### config.mk
export PLATFORM = asap7
export DESIGN_NAME = load_buffer_flat
export DESIGN_NICKNAME = d
export VERILOG_FILES = /design/src/rtl/load_buffer_pkg.sv /design/src/rtl/load_buffer_if.sv /design/src/rtl/load_buffer_entry.sv /design/src/rtl/load_buffer.sv /design/src/flat_wrapper.sv
export SDC_FILE = /design/constraint.sdc
export NUM_CORES = 2
export LEC_CHECK = 0
export BUFFER_PORTS_ARGS = -buffer_cell BUFx2_ASAP7_75t_R
export CORE_ASPECT_RATIO = 1.75
export CORE_MARGIN = 2.5
export CORE_UTILIZATION = 50
export CORNER = BC
export DETAILED_ROUTE_END_ITERATION = 8
export GPL_TIMING_DRIVEN = 0
export HOLD_SLACK_MARGIN = 10.0
export PLACE_DENSITY = 0.66
export SLEW_MARGIN = 20
export SYNTH_ARGS = -nofsm -noshare
export SYNTH_HDL_FRONTEND = slang
export SYNTH_SLANG_ARGS = --single-unit
### constraint.sdc
# times in ps, capacitances in fF
create_clock -name CLK -period 450 [get_ports CLK]
set_input_delay 0 -clock CLK [delete_from_list [all_inputs] [get_ports CLK]]
set_output_delay 0 -clock CLK [all_outputs]
set_load 5 [all_outputs]
### src/rtl/load_buffer_pkg.sv
// Shared superscalar definitions for the load buffer: default depth, word width,
// the entry record, and the dual-CDB snoop rule used at insertion and while resident.
package load_buffer_pkg;

  localparam int LB_DEPTH = 4;
  localparam int DATA_W   = 32;

  typedef logic [DATA_W-1:0] word_t;

  typedef struct packed {
    logic  valid;
    logic  rdy;
    word_t tag;
    word_t data;
    word_t off;
    word_t dest;
    logic  regwrite;
  } lb_entry_t;

  // A waiting entry takes its base from the first CDB whose tag matches; Cdb0 has priority.
  function automatic lb_entry_t lb_snoop(
    input lb_entry_t e,
    input logic      c0_vld,
    input word_t     c0_tag,
    input word_t     c0_data,
    input logic      c1_vld,
    input word_t     c1_tag,
    input word_t     c1_data
  );
    lb_entry_t r;
    r = e;
    if (!e.rdy) begin
      if (c0_vld && (c0_tag == e.tag)) begin
        r.rdy  = 1'b1;
        r.data = c0_data;
      end else if (c1_vld && (c1_tag == e.tag)) begin
        r.rdy  = 1'b1;
        r.data = c1_data;
      end
    end
    return r;
  endfunction

endpackage

### src/rtl/load_buffer_if.sv
// Issue, CDB, flush and load-stage signals of the load buffer, grouped into one bundle.
interface load_buffer_if
  import load_buffer_pkg::*;
#(
  parameter int DEPTH = LB_DEPTH
);

  logic                   IssueValid;
  logic                   IssueReady;
  word_t                  IssueBaseTag;
  word_t                  IssueBaseData;
  word_t                  IssueOffset;
  word_t                  IssueDest;
  logic                   IssueBaseRdy;
  logic                   IssueRegWrite;
  logic                   Cdb0Valid;
  word_t                  Cdb0Tag;
  word_t                  Cdb0Data;
  logic                   Cdb1Valid;
  word_t                  Cdb1Tag;
  word_t                  Cdb1Data;
  logic                   Flush;
  word_t                  A;
  word_t                  Dest;
  logic                   RegWrite;
  logic [$clog2(DEPTH):0] Count;

  modport master (
    output IssueValid, IssueBaseTag, IssueBaseData, IssueOffset, IssueDest,
           IssueBaseRdy, IssueRegWrite, Cdb0Valid, Cdb0Tag, Cdb0Data,
           Cdb1Valid, Cdb1Tag, Cdb1Data, Flush,
    input  IssueReady, A, Dest, RegWrite, Count
  );

  modport slave (
    input  IssueValid, IssueBaseTag, IssueBaseData, IssueOffset, IssueDest,
           IssueBaseRdy, IssueRegWrite, Cdb0Valid, Cdb0Tag, Cdb0Data,
           Cdb1Valid, Cdb1Tag, Cdb1Data, Flush,
    output IssueReady, A, Dest, RegWrite, Count
  );

endinterface

### src/rtl/load_buffer_entry.sv
// One load-buffer slot: holds a load record and snoops both CDBs for its base tag,
// both on the insertion cycle and every cycle while it waits.
module load_buffer_entry
  import load_buffer_pkg::*;
(
  input  logic      clk,
  input  logic      rst_n,
  input  logic      i_flush,
  input  logic      i_wr,
  input  logic      i_free,
  input  lb_entry_t i_wr_entry,
  input  logic      i_cdb0_vld,
  input  word_t     i_cdb0_tag,
  input  word_t     i_cdb0_data,
  input  logic      i_cdb1_vld,
  input  word_t     i_cdb1_tag,
  input  word_t     i_cdb1_data,
  output lb_entry_t o_entry
);

  lb_entry_t r_ent;
  lb_entry_t w_ins;
  lb_entry_t w_cur;

  always_comb begin
    w_ins = lb_snoop(i_wr_entry, i_cdb0_vld, i_cdb0_tag, i_cdb0_data,
                     i_cdb1_vld, i_cdb1_tag, i_cdb1_data);
    w_cur = lb_snoop(r_ent, i_cdb0_vld, i_cdb0_tag, i_cdb0_data,
                     i_cdb1_vld, i_cdb1_tag, i_cdb1_data);
  end

  // Insert and free never target the same slot: an empty slot is never the dispatching head.
  always_ff @(posedge clk or negedge rst_n) begin
    if (!rst_n) begin
      r_ent <= '0;
    end else if (i_flush) begin
      r_ent <= '0;
    end else if (i_wr) begin
      r_ent <= w_ins;
    end else if (i_free) begin
      r_ent <= '0;
    end else if (r_ent.valid) begin
      r_ent <= w_cur;
    end
  end

  assign o_entry = r_ent;

endmodule

### src/rtl/load_buffer.sv
// In-order load buffer: circular FIFO of loads waiting on their base register,
// dispatching the head as a registered address/destination to the load stage.
module load_buffer
  import load_buffer_pkg::*;
#(
  parameter int DEPTH = LB_DEPTH
)(
  input  logic          CLK,
  input  logic          Reset,
  load_buffer_if.slave  bus
);

  localparam int PW = (DEPTH > 1) ? $clog2(DEPTH) : 1;
  localparam int CW = $clog2(DEPTH) + 1;

  logic [PW-1:0] r_head;
  logic [PW-1:0] r_tail;
  logic [CW-1:0] r_count;
  word_t         r_a;
  word_t         r_dest;
  logic          r_rw;

  lb_entry_t     w_ent [DEPTH];
  lb_entry_t     w_head_ent;
  lb_entry_t     w_issue_ent;
  logic          w_ready;
  logic          w_ins;
  logic          w_disp;

  assign w_ready    = (r_count < CW'(DEPTH));
  assign w_head_ent = w_ent[r_head];
  assign w_ins      = bus.IssueValid && w_ready && !bus.Flush;
  assign w_disp     = w_head_ent.valid && w_head_ent.rdy && !bus.Flush;

  always_comb begin
    w_issue_ent          = '0;
    w_issue_ent.valid    = 1'b1;
    w_issue_ent.rdy      = bus.IssueBaseRdy;
    w_issue_ent.tag      = bus.IssueBaseTag;
    w_issue_ent.data     = bus.IssueBaseData;
    w_issue_ent.off      = bus.IssueOffset;
    w_issue_ent.dest     = bus.IssueDest;
    w_issue_ent.regwrite = bus.IssueRegWrite;
  end

  for (genvar g = 0; g < DEPTH; g++) begin : g_ent
    load_buffer_entry u_ent (
      .clk         (CLK),
      .rst_n       (Reset),
      .i_flush     (bus.Flush),
      .i_wr        (w_ins && (r_tail == PW'(g))),
      .i_free      (w_disp && (r_head == PW'(g))),
      .i_wr_entry  (w_issue_ent),
      .i_cdb0_vld  (bus.Cdb0Valid),
      .i_cdb0_tag  (bus.Cdb0Tag),
      .i_cdb0_data (bus.Cdb0Data),
      .i_cdb1_vld  (bus.Cdb1Valid),
      .i_cdb1_tag  (bus.Cdb1Tag),
      .i_cdb1_data (bus.Cdb1Data),
      .o_entry     (w_ent[g])
    );
  end

  // Pointers wrap naturally because DEPTH is a power of two.
  always_ff @(posedge CLK or negedge Reset) begin
    if (!Reset) begin
      r_head  <= '0;
      r_tail  <= '0;
      r_count <= '0;
    end else if (bus.Flush) begin
      r_head  <= '0;
      r_tail  <= '0;
      r_count <= '0;
    end else begin
      if (w_ins)  r_tail <= r_tail + PW'(1);
      if (w_disp) r_head <= r_head + PW'(1);
      case ({w_ins, w_disp})
        2'b10:   r_count <= r_count + CW'(1);
        2'b01:   r_count <= r_count - CW'(1);
        default: r_count <= r_count;
      endcase
    end
  end

  // Load-stage register: A/Dest hold on bubbles, only RegWrite drops.
  always_ff @(posedge CLK or negedge Reset) begin
    if (!Reset) begin
      r_a    <= '0;
      r_dest <= '0;
      r_rw   <= 1'b0;
    end else if (w_disp) begin
      r_a    <= w_head_ent.data + w_head_ent.off;
      r_dest <= w_head_ent.dest;
      r_rw   <= w_head_ent.regwrite;
    end else begin
      r_rw   <= 1'b0;
    end
  end

  assign bus.IssueReady = w_ready;
  assign bus.Count      = r_count;
  assign bus.A          = r_a;
  assign bus.Dest       = r_dest;
  assign bus.RegWrite   = r_rw;

endmodule

### src/flat_wrapper.sv
// flat-port wrapper written by rule: the top's interface ports become plain ports
module load_buffer_flat import load_buffer_pkg::*;
#(
  parameter int DEPTH = LB_DEPTH
)
  (CLK, Reset, bus_IssueValid, bus_IssueBaseTag, bus_IssueBaseData, bus_IssueOffset, bus_IssueDest, bus_IssueBaseRdy, bus_IssueRegWrite, bus_Cdb0Valid, bus_Cdb0Tag, bus_Cdb0Data, bus_Cdb1Valid, bus_Cdb1Tag, bus_Cdb1Data, bus_Flush, bus_IssueReady, bus_A, bus_Dest, bus_RegWrite, bus_Count);
  load_buffer_if #(.DEPTH(DEPTH)) bus_i ();
  input  logic CLK;
  input  logic Reset;
  input wire logic [$bits(bus_i.IssueValid)-1:0] bus_IssueValid;
  input wire logic [$bits(bus_i.IssueBaseTag)-1:0] bus_IssueBaseTag;
  input wire logic [$bits(bus_i.IssueBaseData)-1:0] bus_IssueBaseData;
  input wire logic [$bits(bus_i.IssueOffset)-1:0] bus_IssueOffset;
  input wire logic [$bits(bus_i.IssueDest)-1:0] bus_IssueDest;
  input wire logic [$bits(bus_i.IssueBaseRdy)-1:0] bus_IssueBaseRdy;
  input wire logic [$bits(bus_i.IssueRegWrite)-1:0] bus_IssueRegWrite;
  input wire logic [$bits(bus_i.Cdb0Valid)-1:0] bus_Cdb0Valid;
  input wire logic [$bits(bus_i.Cdb0Tag)-1:0] bus_Cdb0Tag;
  input wire logic [$bits(bus_i.Cdb0Data)-1:0] bus_Cdb0Data;
  input wire logic [$bits(bus_i.Cdb1Valid)-1:0] bus_Cdb1Valid;
  input wire logic [$bits(bus_i.Cdb1Tag)-1:0] bus_Cdb1Tag;
  input wire logic [$bits(bus_i.Cdb1Data)-1:0] bus_Cdb1Data;
  input wire logic [$bits(bus_i.Flush)-1:0] bus_Flush;
  output wire logic [$bits(bus_i.IssueReady)-1:0] bus_IssueReady;
  output wire logic [$bits(bus_i.A)-1:0] bus_A;
  output wire logic [$bits(bus_i.Dest)-1:0] bus_Dest;
  output wire logic [$bits(bus_i.RegWrite)-1:0] bus_RegWrite;
  output wire logic [$bits(bus_i.Count)-1:0] bus_Count;
  assign bus_i.IssueValid = bus_IssueValid;
  assign bus_i.IssueBaseTag = bus_IssueBaseTag;
  assign bus_i.IssueBaseData = bus_IssueBaseData;
  assign bus_i.IssueOffset = bus_IssueOffset;
  assign bus_i.IssueDest = bus_IssueDest;
  assign bus_i.IssueBaseRdy = bus_IssueBaseRdy;
  assign bus_i.IssueRegWrite = bus_IssueRegWrite;
  assign bus_i.Cdb0Valid = bus_Cdb0Valid;
  assign bus_i.Cdb0Tag = bus_Cdb0Tag;
  assign bus_i.Cdb0Data = bus_Cdb0Data;
  assign bus_i.Cdb1Valid = bus_Cdb1Valid;
  assign bus_i.Cdb1Tag = bus_Cdb1Tag;
  assign bus_i.Cdb1Data = bus_Cdb1Data;
  assign bus_i.Flush = bus_Flush;
  assign bus_IssueReady = bus_i.IssueReady;
  assign bus_A = bus_i.A;
  assign bus_Dest = bus_i.Dest;
  assign bus_RegWrite = bus_i.RegWrite;
  assign bus_Count = bus_i.Count;
  load_buffer #(.DEPTH(DEPTH)) u_core (.CLK(CLK), .Reset(Reset), .bus(bus_i));
endmodule
==> After elaboration in Yosys (flattened, before gate mapping) <==
Cells that the tools add are included.
{ "word_totals": {"out_inout_bits": 69, "register_bits": 596} }
{ "classes": {"mux": 56, "reduce_logical": 44, "bitwise": 1, "n_lt_le_gt_ge": 2, "eq_ne": 22, "n_addsub": 5} }
{ "op_table": {"columns": ["op", "count"], "rows": [
  ["131-bit two-way mux", 18],
  ["32-bit two-way mux", 15],
  ["32-bit == test", 10],
  ["131-bit binary-select mux with 2-bit select", 1],
  ["32-bit adder", 1],
  ["1-bit logical AND", 22],
  ["5-bit nonzero test", 4],
  ["1-bit two-way mux", 16],
  ["4-bit inequality test, second input constant", 4],
  ["4-bit nonzero test", 4],
  ["3-bit nonzero test", 5],
  ["3-bit AND reduction", 4],
  ["2-bit == test, second input constant", 5],
  ["2-bit two-way mux", 4],
  ["2-bit by 1-bit == test with 1-bit output, second input constant", 3],
  ["3-bit one-hot mux with 2 select lines", 1],
  ["2-bit by 1-bit adder with 2-bit output, second input constant", 2],
  ["2-bit logical NOT", 2],
  ["2-bit nonzero test", 2],
  ["3-bit by 1-bit adder with 3-bit output, second input constant", 1],
  ["3-bit >= comparator, second input constant", 1],
  ["3-bit less-than comparator, second input constant", 1],
  ["3-bit two-way mux", 1],
  ["2-bit NOT with 3-bit output", 1],
  ["other kinds (2)", 2]
]} }

==> Longest topological paths before layout <==
{ "depth": {"ltp_word": 10, "depth_mapped": 15, "mapped_depth_nobuf": 12} }

==> Hierarchy <==
Synthesis repeated with hierarchy kept, for this count alone.
{ "hier_totals": {"cells_unflattened": 4676, "area_unflattened_um2": 633.414} }
{ "modules_own_cells": {"columns": ["module", "area_per_inst_um2", "cells_per_inst", "n_inst"], "rows": [
  ["load_buffer_entry", 120.489, 837, 4],
  ["load_buffer", 151.457, 1328, 1]
]} }

==> Worst setup path before layout <==
No wires, ideal clock.
{ "synth_path": {"kind": "reg-to-reg", "startpoint": "register u_core.r_head[1]", "endpoint": "register u_core.r_count[2] (netlist: u_core.bus.Count[2])", "t_required_ps": 435.3, "slack_ps": 110.4, "path_stages_with_launch": 15, "n_path_buf": 6, "arrival_ps": 325.0, "setup_ps": 14.7, "period_less_slack_ps": 339.6, "cell_sequence": "DFFASRHQNx1 -> BUFx4f -> INVx3 -> BUFx3 -> BUFx2 -> OR3x1 -> AND3x1 -> BUFx2 -> BUFx2 -> BUFx2 -> AND2x2 -> FAx1 -> AND4x1 -> AO21x1 -> OA21x2"} }
{ "synth_between": {"elab_chain_len": 9} }
{ "synth_lines": {"columns": ["element", "line", "source"], "rows": [
  ["start: declaration", "load_buffer.sv:16", "logic [PW-1:0] r_head;"],
  ["start signal: assignment", "load_buffer.sv:76", "if (w_disp) r_head <= r_head + PW'(1);"],
  ["2-bit NOT with 3-bit output (implied by the code) *", "load_buffer.sv:31", "assign w_head_ent = w_ent[r_head];"],
  ["131-bit binary-select mux with 2-bit select *", "load_buffer.sv:31", null],
  ["131-bit two-way mux (implied by the code) * (2 in series)", "load_buffer.sv:31", null],
  ["1-bit logical AND * (2 in series)", "load_buffer.sv:33", "assign w_disp = w_head_ent.valid && w_head_ent.rdy && !bus.Flush;"],
  ["2-bit by 1-bit == test with 1-bit output or 2-bit == test (tied branches)", "load_buffer.sv:77", "case ({w_ins, w_disp})"],
  ["3-bit one-hot mux with 2 select lines", "load_buffer.sv:77", null],
  ["3-bit two-way mux", "load_buffer.sv:70", "end else if (bus.Flush) begin"],
  ["end signal: assignment", "load_buffer.sv:78", "2'b10: r_count <= r_count + CW'(1);"],
  ["end signal: assignment", "load_buffer.sv:79", "2'b01: r_count <= r_count - CW'(1);"],
  ["end signal: assignment", "load_buffer.sv:80", "default: r_count <= r_count;"],
  ["end: declaration", "load_buffer.sv:18", "logic [CW-1:0] r_count;"]
]} }
Every way passes the cells marked *; elsewhere a longest branch is shown, timed or not. The select of a mux whose other input is x is not followed.
A chain may end at the register's enable or synchronous reset.

==> Final worst setup path <==
{ "layout_path": {"startpoint": "register u_core.r_head[1]", "endpoint": "register u_core.g_ent[0].u_ent.r_ent (netlist bit u_core.g_ent[0].u_ent.o_entry[68])"} }
{ "layout_between": {"elab_chain_len": 10} }
{ "layout_lines": {"columns": ["element", "line", "source"], "rows": [
  ["2-bit NOT with 3-bit output (implied by the code)", "load_buffer.sv:31", null],
  ["131-bit binary-select mux with 2-bit select", "load_buffer.sv:31", null],
  ["131-bit two-way mux (implied by the code) (2 in series)", "load_buffer.sv:31", null],
  ["1-bit logical AND (2 in series)", "load_buffer.sv:33", null],
  ["1-bit logical AND *", "load_buffer.sv:52", ".i_free (w_disp && (r_head == PW'(g))),"],
  ["131-bit two-way mux", "load_buffer_entry.sv:40", "end else if (i_free) begin"],
  ["131-bit two-way mux", "load_buffer_entry.sv:38", "end else if (i_wr) begin"],
  ["131-bit two-way mux", "load_buffer_entry.sv:36", "end else if (i_flush) begin"],
  ["end signal: assignment", "load_buffer_entry.sv:39", "r_ent <= w_ins;"],
  ["end signal: assignment", "load_buffer_entry.sv:43", "r_ent <= w_cur;"],
  ["end: declaration", "load_buffer_entry.sv:21", "lb_entry_t r_ent;"]
]} }
Marks and branches as above.

==> flow_summary.yaml <==
synthesis:
  synthesis.instances: 3912
  ys_types: 47
  syn_area_per_cell_um2: 0.144
  synth-async-reset-ratio: 1.00
  seq_area_frac_synth: 0.400
  synth_area_leader_cell: "DFFASRHQNx1"
  ys.flop_type: "DFFASRHQNx1"
  synth-seq-cells: 596
  synthTopCellsByCount: "599 x AO22x1, 599 x INVx1, 596 x DFFASRHQNx1"
  synth_area_um2: 565
  synth_top_area_frac: 0.400
  synth_area_leaders: "DFFASRHQNx1 40%, AO22x1 14%, XOR2x2 5.4%"
  yosysWarnings: 1
critical_path:
  crit_fanout: 10
  r2r-end: "u_core.g_ent[0].u_ent.o_entry[68]"
  arrival_ps: 495
  criticalPathCategory: "register to register"
  cp-end-kind: "register"
  reg2regPathDepth: 15
  startpoint_type: "register"
  reg2reg_from: "u_core.r_head[1]"
  reg2reg_slack_ps: 11
  cp_data_required_time_ps: 506
final_layout:
  finalInstanceArea_um2: 747
  finalNetCount: 6524
  fin_util: 0.666
  area_growth_pct: 32.1
  stdcell_count: 6692
  diodes: 0
  post_route_cells_drive_above_1_share: 0.484
  nFillCells: 6134
routing:
  routed-wl-m3_um: 11300
  drt_wl_total_um: 21800
  drt-m2-wl_um: 5730
  route.detailed.drc: 0
  drtAntennaViolNets: 0
  drt-initial-drc-count: 1222
  wire_per_inst_um: 3.25
  drt_pass1_iterations: 5
  vias: 51600
  route.m4.wl_um: 2890
  vias_per_cell: 7.72
placement:
  hpwl_um: 16000
  io_buffer_count: 282
  gp_congestion: 0.703
  placed_area_um2: 626
  post-place-ws_ps: 4.76
  dp_cells: 5207
min_path:
  min_path_cells: 7
  hold_start: "bus_Cdb0Data[30]"
  min_path_type: "input port to register"
  min_to: "u_core.g_ent[2].u_ent.o_entry[95]"
sta:
  max_freq_mhz: 2280
  maxSlewHeadroom: 0.237
  period_share: 0.976
  tightest_slew_ps: 244
  period_needed_ps: 439
  rsz0062_at_grt: "no"
  fin_worst_skew_ps: 12.0
  hold_slack_ps: 11.2
  setup_ws_ps: 10.7
  maxSlewViolCount: 0
  setup_violations: 0
  hold_violations: 0
job:
  maxCapViolations: 0
cts:
  cts_made_buffers: 29
  h-tree-depth: 1
  cts.sinks: 596
  insertion_delay_ps: 78
  tritoncts: "built"
  clkTransAtPathRegs_ps: 15
  clock_path_buffers: 3
  root_buffer: "BUFx16f"
  cts_resized: 0
run_status:
  status: "complete, no violations"
grt:
  grt_overflow_total: 0
  grt_max_degree: 99
  track_usage: 0.164
  grt_pass1_wl_um: 29400
  grt_pass1_vias: 44400
die:
  die_area_um2: 1510
  die_w_um: 30.4
  num_io_pins: 333
  die_h_um: 49.5
  rows: 164
  start_util: 0.504
  core_area_um2: 1120
power:
  max-vdd-ir-drop_v: 0.00549
  power.density_nw_per_um2: 7690
  power.static_leakage_uw: 0.388
## state kept, by name (all words and copies together) (netlist names)
signal	count
u_core.bus.Dest	32
u_core.bus.Count	3
u_core.bus.RegWrite	1
u_core.g_ent.u_ent.o_entry	524
u_core.r_tail	2
u_core.bus.A	32
u_core.r_head	2
## routing by layer
layer	vias to the layer above	global-route usage	share of wire
M7	-	0.00586	0.0041
M6	20	0.000774	0.0011
M5	32	0.0794	0.081
M4	871	0.0540	0.13
M3	4695	0.366	0.52
M2	28200	0.293	0.26
M1	17800	-	-
## placed cells by master (no fill, tap or decap), drive strengths merged, types with 43 or more instances in the layout
cell type | netlist | routed
OA211 | 170 | 170
NOR2 | 44 | 44
AO22 | 599 | 599
TIEHI | 1 | 596
OR3 | 46 | 46
INV | 601 | 617
AND4 | 43 | 43
XNOR2 | 84 | 84
AND2 | 155 | 155
AND3 | 52 | 52
AO21 | 191 | 191
BUF | 310 | 2065
OA22 | 58 | 58
XOR2 | 191 | 191
OR2 | 87 | 87
AOI21 | 54 | 54
NAND2 | 211 | 211
DFFASRHQN | 596 | 596
OA21 | 116 | 116
## worst max path at each step
stage | to | cells after the start | startpoint
after floorplan | u_core.bus.Count[2] | 14 | u_core.r_head[1]
after global placement | u_core.bus.Dest[11] | 1 | Reset
after detailed placement | u_core.g_ent[1].u_ent.o_entry[71] | 12 | u_core.r_head[1]
after CTS | u_core.bus.Count[2] | 14 | u_core.r_head[1]
after global routing | u_core.bus.Count[2] | 14 | u_core.r_head[1]
final | u_core.g_ent[0].u_ent.o_entry[68] | 15 | u_core.r_head[1]
## metrics by stage
step,TNS (ps),power (µW)
final,0,5740
after global routing,0,5860
after floorplan,0,3240
after global placement,-190678,3740
after detailed placement,0,3740
after CTS,0,5640
## final cells by class
class                           instances  area, µm²  share of cell area
Multi-Input combinational cell       2404        289               0.388
Sequential cell                       596        226               0.303
Timing Repair Buffer                 1720        127               0.170
Inverter                              601       26.3              0.0353
Tie cell                              596       26.1              0.0349
Buffer                                310       23.5              0.0315
Clock buffer                           35       13.4              0.0179
Tap cell                              411       12.0              0.0161
Clock inverter                         19       2.60             0.00348
## kinds of logic after synthesis
kind of cell,after synthesis,synth area share
AO/OA/AOI/OAI,1378,0.310
XOR/XNOR,275,0.0780
adder cells (fa/ha/maj),38,0.00908
AND/OR/NAND/NOR,713,0.115
flip-flops,596,0.400
other,1,0.0000774
buffers and inverters,911,0.0882
## what timing repair did
item,4_1_cts,5_1_grt
setup buffers,1,0
endpoints found under the setup margin,7,0
endpoints found under the hold margin,846,132
hold buffers,1054,376
## power breakdown
part	internal (µW)	switching [µW]	leakage [µW]
registers	1580	125	0.0616
logic	1130	1200	0.311
clock network	935	777	0.0155
## critical path, cell delays in order (launching register included)
cell and delay, ps:
DFFASRHQNx1 47, BUFx4f 21, INVx3 13, BUFx3 24
BUFx2 34, OR3x1 35, AND3x1 25, NAND2x1 21
OA211x2 25, BUFx2 27, AND2x2 30, BUFx2 32
AOI221x1 22, BUFx2 20, AOI21x1 9, BUFx2 15
(Power assumes the default switching activity.)
